### config.mk
export PLATFORM = ihp-sg13g2
export DESIGN_NAME = ram_fifo_ctrl
export DESIGN_NICKNAME = d
export VERILOG_FILES = /design/src/rtl/ram_fifo_ctrl.sv
export SDC_FILE = /design/constraint.sdc
export NUM_CORES = 1
export LEC_CHECK = 0
export ABC_AREA = 0
export BUFFER_PORTS_ARGS = -buffer_cell sg13g2_buf_2
export CORE_MARGIN = 20
export CORE_UTILIZATION = 50
export DETAILED_ROUTE_END_ITERATION = 8
export PLACE_DENSITY = 0.91
export SLEW_MARGIN = 20
export SYNTH_ARGS = -nofsm -noshare
export SYNTH_HDL_FRONTEND = slang
export SYNTH_SLANG_ARGS = --single-unit
### constraint.sdc
create_clock -name clk -period 1.1 [get_ports clk]
set_clock_uncertainty 0.1 [all_clocks]
set_input_delay 0.055 -clock clk [delete_from_list [all_inputs] [get_ports clk]]
set_output_delay 0.055 -clock clk [all_outputs]
set_load 0.02 [all_outputs]
### src/rtl/ram_fifo_ctrl.sv
// Sequencing controller that turns push/pop requests into single-port RAM accesses,
// making a 2**AW-word RAM behave as a circular FIFO with registered status and read data.
module ram_fifo_ctrl #(
  parameter int DW = 8,
  parameter int AW = 2
) (
  input  logic          clk,
  input  logic          rst,
  input  logic          wr_req,
  input  logic [DW-1:0] wr_data,
  output logic          wr_ack,
  input  logic          rd_req,
  output logic [DW-1:0] rd_data,
  output logic          rd_valid,
  output logic          full,
  output logic          empty,
  output logic [AW:0]   count,
  output logic          ram_r_w,
  output logic [AW-1:0] ram_addrs,
  output logic [DW-1:0] ram_data_in,
  input  logic [DW-1:0] ram_data_out
);

  localparam logic [AW:0] CNT_FULL = {1'b1, {AW{1'b0}}};

  typedef enum logic [1:0] {IDLE, WR, RD} state_t;

  state_t        state, state_nxt;
  logic [AW-1:0] wptr, wptr_nxt, rptr, rptr_nxt;
  logic [AW:0]   count_nxt;
  logic          wr_ack_nxt, rd_valid_nxt, ram_r_w_nxt;
  logic [AW-1:0] ram_addrs_nxt;
  logic [DW-1:0] ram_data_in_nxt, rd_data_nxt;

  always_ff @(posedge clk or posedge rst) begin
    if (rst) state <= IDLE;
    else     state <= state_nxt;
  end

  // Pop has priority over push; a losing push simply waits for the next IDLE.
  always_comb begin
    state_nxt       = state;
    wptr_nxt        = wptr;
    rptr_nxt        = rptr;
    count_nxt       = count;
    wr_ack_nxt      = 1'b0;
    rd_valid_nxt    = 1'b0;
    ram_r_w_nxt     = ram_r_w;
    ram_addrs_nxt   = ram_addrs;
    ram_data_in_nxt = ram_data_in;
    rd_data_nxt     = rd_data;
    case (state)
      IDLE: begin
        if (rd_req && !empty) begin
          state_nxt     = RD;
          ram_r_w_nxt   = 1'b0;
          ram_addrs_nxt = rptr;
        end else if (wr_req && !full) begin
          state_nxt       = WR;
          wr_ack_nxt      = 1'b1;
          ram_data_in_nxt = wr_data;
          ram_r_w_nxt     = 1'b1;
          ram_addrs_nxt   = wptr;
        end else begin
          ram_r_w_nxt = 1'b0;
        end
      end
      WR: begin
        wptr_nxt    = wptr + 1'b1;
        count_nxt   = count + 1'b1;
        ram_r_w_nxt = 1'b0;
        state_nxt   = IDLE;
      end
      RD: begin
        rd_data_nxt  = ram_data_out;
        rd_valid_nxt = 1'b1;
        rptr_nxt     = rptr + 1'b1;
        count_nxt    = count - 1'b1;
        state_nxt    = IDLE;
      end
      default: state_nxt = IDLE;
    endcase
  end

  // Status flags are registered from the next occupancy so they stay glitch-free.
  always_ff @(posedge clk or posedge rst) begin
    if (rst) begin
      wptr        <= '0;
      rptr        <= '0;
      count       <= '0;
      empty       <= 1'b1;
      full        <= 1'b0;
      wr_ack      <= 1'b0;
      rd_valid    <= 1'b0;
      rd_data     <= '0;
      ram_r_w     <= 1'b0;
      ram_addrs   <= '0;
      ram_data_in <= '0;
    end else begin
      wptr        <= wptr_nxt;
      rptr        <= rptr_nxt;
      count       <= count_nxt;
      empty       <= (count_nxt == '0);
      full        <= (count_nxt == CNT_FULL);
      wr_ack      <= wr_ack_nxt;
      rd_valid    <= rd_valid_nxt;
      rd_data     <= rd_data_nxt;
      ram_r_w     <= ram_r_w_nxt;
      ram_addrs   <= ram_addrs_nxt;
      ram_data_in <= ram_data_in_nxt;
    end
  end

endmodule
# Word level (Yosys, flattened, before mapping)
# Cells that the tools add are included.
[op_classes] eq_ne=4 n_reduce_logical=10 addsub=4 n_bitwise=1 n_mux=11
[ops] op="2-to-1 mux 2 bit" n=5
[ops] op="case mux 3 bit (2 select lines)" n=1
[ops] op="adder 2 x 1 -> 2 bit (second input constant)" n=2
[ops] op="2-to-1 mux 1 bit" n=4
[ops] op="nonzero test 2 bit" n=2
[ops] op="adder 3 x 1 -> 3 bit (second input constant)" n=1
[ops] op="equality test 3 bit (second input constant)" n=1
[ops] op="zero test 3 bit" n=1
[ops] op="inequality test 3 bit (second input constant)" n=1
[ops] op="AND reduction 3 bit" n=1
[ops] op="subtractor 3 x 1 -> 3 bit (second input constant)" n=1
[ops] op="equality test 2 x 1 -> 1 bit (second input constant)" n=1
[ops] op="equality test 2 bit (second input constant)" n=1
[ops] op="logical AND 1 bit" n=2
[ops] op="zero test 1 bit" n=2
[ops] op="zero test 2 bit" n=1
[ops] op="case mux 1 bit (2 select lines)" n=1
[ops] op="AND reduction 2 bit" n=1
[ops] op="NOT 1 bit" n=1
[totals] input_bits=20 output_inout_bits=26 reg_bits=32

# Longest topological paths before layout
# Gate-level depths: netlist of run 1.
[logic_depth] depth_word=5 ltp_mapped=4 mapped_depth_nobuf=3

# Worst setup path before layout of run 1
# OpenSTA, ideal clock, no wires.
[synth_path] path_kind="reg2reg" start="register state[1]" end="register rd_data[0]" path_slack_ns=0.193 path_buffers=1 period_less_slack_ns=0.907 path_stages_with_launch=4 setup_ns=0.122 arrival_ns=0.685 cell_sequence="dfrbpq_1 > nor2b_1 > buf_4 > mux2_1"
[synth_via] elab_chain_len=1
[synth_lines] element="from (decl)" line_no="28" rtl="state_t state, state_nxt;"
[synth_lines] element="from (signal assigned)" line_no="37" rtl="else state <= state_nxt;"
[synth_lines] element="equality test 2 bit" line_no="52" rtl="case (state)"
[synth_lines] element="to (signal assigned)" line_no="107" rtl="rd_data <= rd_data_nxt;"
[synth_lines] element="to (decl)" line_no="13" rtl="output logic [DW-1:0] rd_data,"
# No other way between the ends.
# A chain may end at the register's enable or synchronous reset.

# Worst setup path in the final report of run 1
[layout_path] start="register state[0]" end="register ram_data_in[1]"
[layout_via] elab_chain_len=2
[layout_lines] element="zero test 2 bit" line_no="52"
[layout_lines] element="AND reduction 3 bit (no source line)"
[layout_lines] element="to (signal assigned)" line_no="110" rtl="ram_data_in <= ram_data_in_nxt;"
[layout_lines] element="to (decl)" line_no="20" rtl="output logic [DW-1:0] ram_data_in,"
# No other way between the ends.

==> results of run 1 <==
repair_timing:
item                                   4_1_cts  5_1_grt
pin swaps                                    1        1
endpoints found under the hold margin       17        0
resized for setup                            0        1
setup buffers                                0        2
hold buffers                                17        0
setup endpoints to repair                    1       10
registers in the layout, indices dropped and copies added, names as in the netlist:
signal / cells
full: 1
ram_data_in: 8
count: 3
wptr: 2
ram_addrs: 2
wr_ack: 1
rd_valid: 1
ram_r_w: 1
rd_data: 8
rptr: 2
empty: 1
state: 2
worst max-delay path by stage:
stage / to / slack (ns) / start / depth (start not counted)
after detailed placement: ram_data_in[1]$_DFFE_PP0P_ / 0.03 / state[0]$_DFFE_PP0P_ / 4
after global routing: ram_data_in[1]$_DFFE_PP0P_ / 0.03 / state[0]$_DFFE_PP0P_ / 5
after floorplan: count[0]$_DFF_PP0_ / 0.18 / rst / 1
final: ram_data_in[1]$_DFFE_PP0P_ / 0.06 / state[0]$_DFFE_PP0P_ / 5
after global placement: ram_data_in[1]$_DFFE_PP0P_ / 0.08 / state[0]$_DFFE_PP0P_ / 4
after CTS: ram_data_in[1]$_DFFE_PP0P_ / 0.006 / state[0]$_DFFE_PP0P_ / 4
metal layers:
metal / share of wire (%) / track usage [%] / routed length, um / vias up
Metal5: 0 / 0 / 0 / -
Metal4: 2.7 / 0 / 131 / 0
Metal3: 38 / 7.86 / 1860 / 20
Metal2: 59 / 16.0 / 2840 / 401
Metal1: - / - / - / 505
synth_stat cells:
cell type        instances
sg13g2_a21o_1            1
sg13g2_a22oi_1           2
sg13g2_and2_1            4
sg13g2_and3_1            1
sg13g2_buf_4             2
sg13g2_dfrbpq_1         32
sg13g2_inv_1             7
sg13g2_mux2_1           21
sg13g2_nand2_1           4
sg13g2_nand3_1           1
sg13g2_nor2_1            3
sg13g2_nor2_2            1
sg13g2_nor2b_1           2
sg13g2_nor2b_2           1
sg13g2_o21ai_1           3
sg13g2_or2_1             1
sg13g2_or3_1             1
sg13g2_xnor2_1           6
sg13g2_xor2_1            2
logic make-up (layout without fill, tap and decap cells):
group	Yosys count	after routing	share of synthesized area (%)
compound gates	6	6	2.60
mux	21	21	16.1
xor+xnor	8	8	4.91
flops	32	32	66.3
simple gates	19	19	7.29
buf+inv	9	90	2.84
power groups by stage:
stage / sequential, mW / clock [mW] / combinational, mW
after floorplan: 2.85 / 0 / 0.716
after global placement: 2.62 / 0 / 1.44
after detailed placement: 2.65 / 0 / 1.48
after CTS: 2.63 / 0.401 / 1.53
after global routing: 2.67 / 0.461 / 1.66
final: 2.63 / 0.405 / 1.54
area by class of cell:
cell class,instances,area [um2],share of cell area [%]
inverters,7,38.1,1.19
multi-input cells,54,731,22.8
flip-flops and latches,32,1570,49.0
clock buffers,9,81.6,2.55
repair buffers,74,784,24.5
==> out/qor.txt, run 1 <==
LAYOUT
------------------------------------------------------------------------------------------------------
Highest-count cells in the layout ignoring fill and taps ................................ 56 x sg13g2_buf_2, 32 x sg13g2_dfrbpq_1, 21 x sg13g2_mux2_1, 17 x sg13g2_dlygate4sd3_1, 9 x sg13g2_buf_1
N_diodes ................................................................................            0
NumNets Final ...........................................................................          198
Area grow syn2layout ....................................................................        35.4%
Ratio of cells with drive above 1 in the final layout ...................................        33.5%
Filler Cells Inserted ...................................................................          165
Most common library cell in the layout ignoring fill and taps ........................... sg13g2_buf_2
Non-filler instance count after layout ..................................................          176
Summed area of non-filler cells in the final layout .....................................  0.00320 mm2
Post-layout utilization of the core .....................................................        73.1%

STA
------------------------------------------------------------------------------------------------------
Final Slew Violations ...................................................................            0
Transition time of the tightest slew-check pin ..........................................     0.232 ns
Max-fanout violation count ..............................................................            0
Final sum of negative setup slack .......................................................         0 ns
Shortest clock period the worst path allows after layout ................................      1.04 ns
RSZ-0062 raised after global routing ....................................................           no
Final setup fails .......................................................................            0
Worst path setup slack after routing ....................................................    0.0636 ns
Achievable clock frequency ..............................................................    0.965 GHz
Final period utilization ................................................................        94.2%
Final-layout worst hold slack ...........................................................    0.0344 ns
Number of endpoints with negative hold slack in the final report ........................            0
Worst slew margin .......................................................................        90.7%

PLACED DESIGN
------------------------------------------------------------------------------------------------------
RePlAce Congestion ......................................................................        0.556
Final HPWL from detailed placement ......................................................      3.44 mm
Post-placement setup slack ..............................................................    0.0272 ns
Placed cell areas .......................................................................  0.00282 mm2
Placed cell count .......................................................................          148
Port-buffer cells .......................................................................           45

ROUTING
------------------------------------------------------------------------------------------------------
Via/cell ratio ..........................................................................         5.26
Via total after detailed routing ........................................................          926
DRC viols ...............................................................................            0
Final routed wire length divided by cell count ..........................................      27.5 um
Detailed Routing Iterations Pass 1 ......................................................            4
Detail Route Antenna Nets ...............................................................            0
Starting DRT DRC Count ..................................................................           60
Routed Wire Length ......................................................................      4.83 mm

POWER AND IR DROP
------------------------------------------------------------------------------------------------------
Share of power burned in registers ......................................................        57.4%
Max IR drop VDD .........................................................................    0.00515 V
Switch Pwr ..............................................................................      1.24 mW
Power per unit of standard cell area ....................................................  1430 mW/mm2
Internal power ..........................................................................      3.33 mW
Share of power burned in combinational logic ............................................        33.7%
Total power draw ........................................................................      4.58 mW
Switching fraction of total power .......................................................        27.1%
Cell leakage power ......................................................................       104 nW
Clock network fraction of total power ...................................................         8.9%

WORST SETUP PATH
------------------------------------------------------------------------------------------------------
Critical-path cell with the highest stage delay ......................................... sg13g2_dfrbpq_1
Data arrival time of the critical path ..................................................      1.03 ns
Worst-path cell chain ................................................................... nor2_2, nand3_1, buf_4, buf_2, mux2_1
Crit-path max FO ........................................................................            7
CP startpoint kind ......................................................................    flip-flop
Launching point of the worst reg2reg path ............................................... state[0]$_DFFE_PP0P_
Critical path capture point type ........................................................    flip-flop
Stage delay of the slowest cell on the critical path ....................................      0.25 ns
FF-to-FF End ............................................................................ ram_data_in[1]$_DFFE_PP0P_
Depth of the worst register-to-register path ............................................            5
Top cell family by delay on the critical path ...........................................   flip-flops
Setup slack of the most critical reg-to-reg path ........................................      0.06 ns
Bufs and invs on worst path .............................................................            2
CP Data Required Time ...................................................................      1.10 ns
Crit Path Class .........................................................................      reg2reg

CTS
------------------------------------------------------------------------------------------------------
CTS tree ................................................................................         done
Clock root buffer master ................................................................ sg13g2_buf_2
Clock latency on the worst-skew pair ....................................................      0.23 ns
Clock transition at the register clock pins on the worst setup and hold paths after CTS .      0.06 ns
Num CTS Buffers .........................................................................            9
Bufs on Longest Clock Path ..............................................................            2
Clock Sinks .............................................................................           32
# H-tree levels .........................................................................            3

HOLD PATH
------------------------------------------------------------------------------------------------------
Path class of the lowest-slack min-delay path ...........................................     in2async

LOGIC SYNTHESIS
------------------------------------------------------------------------------------------------------
Number of flip-flops and latches in the synthesized netlist .............................           32
Syn Nets ................................................................................          115
Netlist Area Pre-Place ..................................................................  0.00237 mm2
Cell type with the highest aggregate area in the netlist ................................ sg13g2_dfrbpq_1
Synthesis warning total .................................................................            1
Sequential-to-total area share from yosys stat ..........................................        66.3%
Average cell area after synthesis .......................................................     24.9 um2
Share of the synthesized area in the top cell type ......................................        66.3%
Netlist cell types ......................................................................           19
Cells after synthesis ...................................................................           95
Top post-synthesis cells by area ........................................................ sg13g2_dfrbpq_1 66%, sg13g2_mux2_1 16%, sg13g2_xnor2_1 3.7%

FLOORPLANNING
------------------------------------------------------------------------------------------------------
Number of standard-cell rows in the floorplan ...........................................           17
Number of top-level pins ................................................................           46
Tap cell count ..........................................................................            0
Die X ...................................................................................       109 um
DIE AREA ................................................................................   0.0118 mm2
Vertical die dimension ..................................................................       109 um
Core box area ...........................................................................  0.00438 mm2
Initial standard-cell utilization of the core ...........................................        54.0%

GLOBAL ROUTE
------------------------------------------------------------------------------------------------------
Antenna violations before repair ........................................................            0
First-pass GRT wire length ..............................................................      7.16 mm
Number of global-route vias before repair ...............................................         1012
Global-route total usage across every layer .............................................        5.69%
Global route overflow ...................................................................            0
Largest net degree at the start of global routing .......................................            9

RUN STATUS
------------------------------------------------------------------------------------------------------
Outcome .................................................................................    completed

JOB
------------------------------------------------------------------------------------------------------
Number of max-capacitance violations reported ...........................................            0

Note: power is estimated with default switching activity, not from simulation.
==> inputs of run 2 (changes only) <==
Settings changed: CORE_MARGIN 20 to 17, CTS_BUF_LIST from default to sg13g2_buf_16.
==> run 2 against run 1 <==
Compared with the run above:
- clock-buffer cell count stayed put
- critical endpoint is now count[2]$_DFF_PP0_
- flip-flop and latch count unchanged
- hold slack lost 0.030 ns
- critical path depth fell by 2
- wire length fell by 8.2%
- highest routed layer unchanged
==> out/qor.txt, run 2 (synthesis results as in run 1) <==
WORST SETUP PATH
------------------------------------------------------------------------------------------------------
Depth of the worst register-to-register path ............................................            3   -2
CP Data Required Time ...................................................................      1.03 ns   -0.07 ns
Crit Path Class .........................................................................      reg2reg
Stage delay of the slowest cell on the critical path ....................................      0.26 ns   about the same
Setup slack of the most critical reg-to-reg path ........................................      0.09 ns   +0.03 ns
Critical-path cell with the highest stage delay ......................................... sg13g2_dfrbpq_1
Top cell family by delay on the critical path ...........................................   flip-flops
Critical path capture point type ........................................................    flip-flop
FF-to-FF End ............................................................................ count[2]$_DFF_PP0_
Data arrival time of the critical path ..................................................      0.94 ns   -0.09 ns
Crit-path max FO ........................................................................            7   unchanged
Worst-path cell chain ................................................................... nor2b_1, a22oi_1, xnor2_1
CP startpoint kind ......................................................................    flip-flop
Bufs and invs on worst path .............................................................            0   -2
Launching point of the worst reg2reg path ............................................... state[0]$_DFFE_PP0P_

CTS
------------------------------------------------------------------------------------------------------
CTS tree ................................................................................         done
Bufs on Longest Clock Path ..............................................................            2   unchanged
# H-tree levels .........................................................................            3   unchanged
Num CTS Buffers .........................................................................            9   unchanged
Clock Sinks .............................................................................           32   unchanged
Clock root buffer master ................................................................ sg13g2_buf_16
Clock latency on the worst-skew pair ....................................................      0.16 ns   -0.07 ns
Clock transition at the register clock pins on the worst setup and hold paths after CTS .      0.02 ns   -0.04 ns

STA
------------------------------------------------------------------------------------------------------
Number of endpoints with negative hold slack in the final report ........................            0   unchanged
Achievable clock frequency ..............................................................    0.992 GHz   +2.8%
Shortest clock period the worst path allows after layout ................................      1.01 ns   -0.0286 ns
Transition time of the tightest slew-check pin ..........................................     0.222 ns   -0.00996 ns
Final Slew Violations ...................................................................            0   unchanged
Final period utilization ................................................................        91.6%   -2.6 points
Final sum of negative setup slack .......................................................         0 ns   unchanged
Max-fanout violation count ..............................................................            0   unchanged
RSZ-0062 raised after global routing ....................................................           no
Final setup fails .......................................................................            0   unchanged
Worst slew margin .......................................................................        91.1%   +0.40 points

FLOORPLANNING
------------------------------------------------------------------------------------------------------
Number of top-level pins ................................................................           46   unchanged
Initial standard-cell utilization of the core ...........................................        54.0%   unchanged
Tap cell count ..........................................................................            0   unchanged
Vertical die dimension ..................................................................       103 um   -5.5%
DIE AREA ................................................................................   0.0106 mm2   -11%
Die X ...................................................................................       103 um   -5.5%
Core box area ...........................................................................  0.00438 mm2   unchanged
Number of standard-cell rows in the floorplan ...........................................           17   unchanged

POWER AND IR DROP
------------------------------------------------------------------------------------------------------
Max IR drop VDD .........................................................................     0.0509 V   +890%
Internal power ..........................................................................      4.39 mW   +32%
Share of power burned in registers ......................................................        45.8%   -12 points
Cell leakage power ......................................................................      94.0 nW   -9.4%
Power per unit of standard cell area ....................................................  1650 mW/mm2   +15%
Clock network fraction of total power ...................................................        27.2%   +18 points
Share of power burned in combinational logic ............................................        26.9%   -6.8 points
Switch Pwr ..............................................................................      1.37 mW   +11%
Switching fraction of total power .......................................................        23.8%   -3.3 points

LAYOUT
------------------------------------------------------------------------------------------------------
Most common library cell in the layout ignoring fill and taps ........................... sg13g2_buf_2
NumNets Final ...........................................................................          194   -2.0%
Area grow syn2layout ....................................................................        47.9%
Post-layout utilization of the core .....................................................        79.9%   +6.8 points
Leading registers by flop count ......................................................... ram_data_in: 8 flops, rd_data: 8 flops, count: 3 flops
Highest-count cells in the layout ignoring fill and taps ................................ 46 x sg13g2_buf_2, 32 x sg13g2_dfrbpq_1, 21 x sg13g2_mux2_1, 15 x sg13g2_dlygate4sd3_1, 9 x sg13g2_buf_16
Non-filler instance count after layout ..................................................          172   -2.3%
N_diodes ................................................................................            0   unchanged
Filler Cells Inserted ...................................................................          149   -9.7%
Ratio of cells with drive above 1 in the final layout ...................................        34.9%   +1.4 points

GLOBAL ROUTE
------------------------------------------------------------------------------------------------------
Number of global-route vias before repair ...............................................         1042   +3.0%
First-pass GRT wire length ..............................................................      7.16 mm   unchanged
Global-route total usage across every layer .............................................        6.38%   +0.69 points
Global route overflow ...................................................................            0   unchanged
Largest net degree at the start of global routing .......................................            9   unchanged
Antenna violations before repair ........................................................            0   unchanged

ROUTING
------------------------------------------------------------------------------------------------------
Detailed Routing Iterations Pass 1 ......................................................            4   unchanged
Detail Route Antenna Nets ...............................................................            0   unchanged
DRC viols ...............................................................................            0   unchanged
Routed Wire Length ......................................................................      4.44 mm   -8.2%
Via/cell ratio ..........................................................................         5.34   +1.6%
Final routed wire length divided by cell count ..........................................      25.8 um   -6.0%
Wire length on Metal3 ...................................................................      1.85 mm   -0.65%
Wl on Metal2 ............................................................................      2.54 mm   -10%
Starting DRT DRC Count ..................................................................           17   -72%
Via total after detailed routing ........................................................          919   -0.76%
Metal4 WL ...............................................................................        46 um   -65%

HOLD PATH
------------------------------------------------------------------------------------------------------
Path class of the lowest-slack min-delay path ...........................................       in2reg
Min-Delay Startpoint ....................................................................   wr_data[4]
Worst hold path depth ...................................................................            2
Endpoint, Worst Hold .................................................................... ram_data_in[4]$_DFFE_PP0P_

PLACED DESIGN
------------------------------------------------------------------------------------------------------
Placed cell count .......................................................................          146   -1.4%
Port-buffer cells .......................................................................           45   unchanged
RePlAce Congestion ......................................................................        0.550   -1.0%
Final HPWL from detailed placement ......................................................      3.33 mm   -3.0%

RUN STATUS
------------------------------------------------------------------------------------------------------
Outcome .................................................................................    completed

JOB
------------------------------------------------------------------------------------------------------
Number of max-capacitance violations reported ...........................................            0   unchanged

==> run 2: cell types whose count changed in the layout (fill, tap and decap cells not counted), sizes merged <==
cell,previous run,this run
dlygate4sd3,17,15
buf,66,64
==> run 2: worst register-to-register path, stage by stage, from the launching register on <==
cell	delay [ns]
sg13g2_dfrbpq_1	0.26
sg13g2_nor2b_1	0.26
sg13g2_a22oi_1	0.15
sg13g2_xnor2_1	0.12
==> run 2: worst max path at each step <==
| stage | start | end | slack [ns] | depth (start not counted) |
|---|---|---|---|---|
| 2_1_floorplan | rst | count[0]$_DFF_PP0_ | 0.18 | 1 |
| 4_1_cts | state[1]$_DFFE_PP0P_ | rptr[1]$_DFFE_PP0P_ | 0.05 | 4 |
| 5_1_grt | state[1]$_DFFE_PP0P_ | ram_data_in[4]$_DFFE_PP0P_ | 0.0003 | 4 |
| 3_5_place_dp | state[1]$_DFFE_PP0P_ | ram_data_in[4]$_DFFE_PP0P_ | 0.09 | 4 |
| 3_3_place_gp | state[1]$_DFFE_PP0P_ | ram_data_in[4]$_DFFE_PP0P_ | 0.14 | 4 |
| 6_report | state[0]$_DFFE_PP0P_ | count[2]$_DFF_PP0_ | 0.09 | 3 |
==> run 2: cell type report <==
class	instances	area (um2)	area share (%)
flip-flops and latches	32	1570	44.8
repair buffers	70	751	21.5
inverters	7	38.1	1.09
clock buffers	9	408	11.7
multi-input cells	54	735	21.0
==> run 2: repair_timing <==
action                     4_1_cts  5_1_grt
setup buffers                    0        2
hold buffers                    15        0
setup endpoints to repair        0        7
hold endpoints to repair        15        0
gates resized for setup          0        2
==> run 2: metrics by stage <==
step | power (mW) | instance area [um2] | hold WS [ns] | setup slack (ns)
6_report | 5.76 | 3500 | 0.00479 | 0.0922
3_5_place_dp | 4.15 | 2820 | 0.147 | 0.0865
2_1_floorplan | 3.56 | 2370 | 0.0842 | 0.183
5_1_grt | 6.02 | 3500 | 0.0137 | 0.000267
4_1_cts | 5.78 | 3480 | 0.00491 | 0.0514
3_3_place_gp | 4.08 | 2820 | 0.146 | 0.138
==> run 2: power groups by stage <==
stage                     clock (mW)  combinational [mW]  sequential (mW)
final                           1.57                1.55             2.64
after global routing            1.63                1.69             2.70
after CTS                       1.59                1.54             2.65
after detailed placement           0                1.51             2.65
after global placement             0                1.45             2.62
after floorplan                    0               0.716             2.85
==> run 2: per-layer routing <==
metal	global-route usage (%)	part of all wire, %	up-vias
Metal1	-	-	500
Metal5	0	0	-
Metal3	9.28	42	7
Metal4	0	1.0	0
Metal2	17.3	57	412
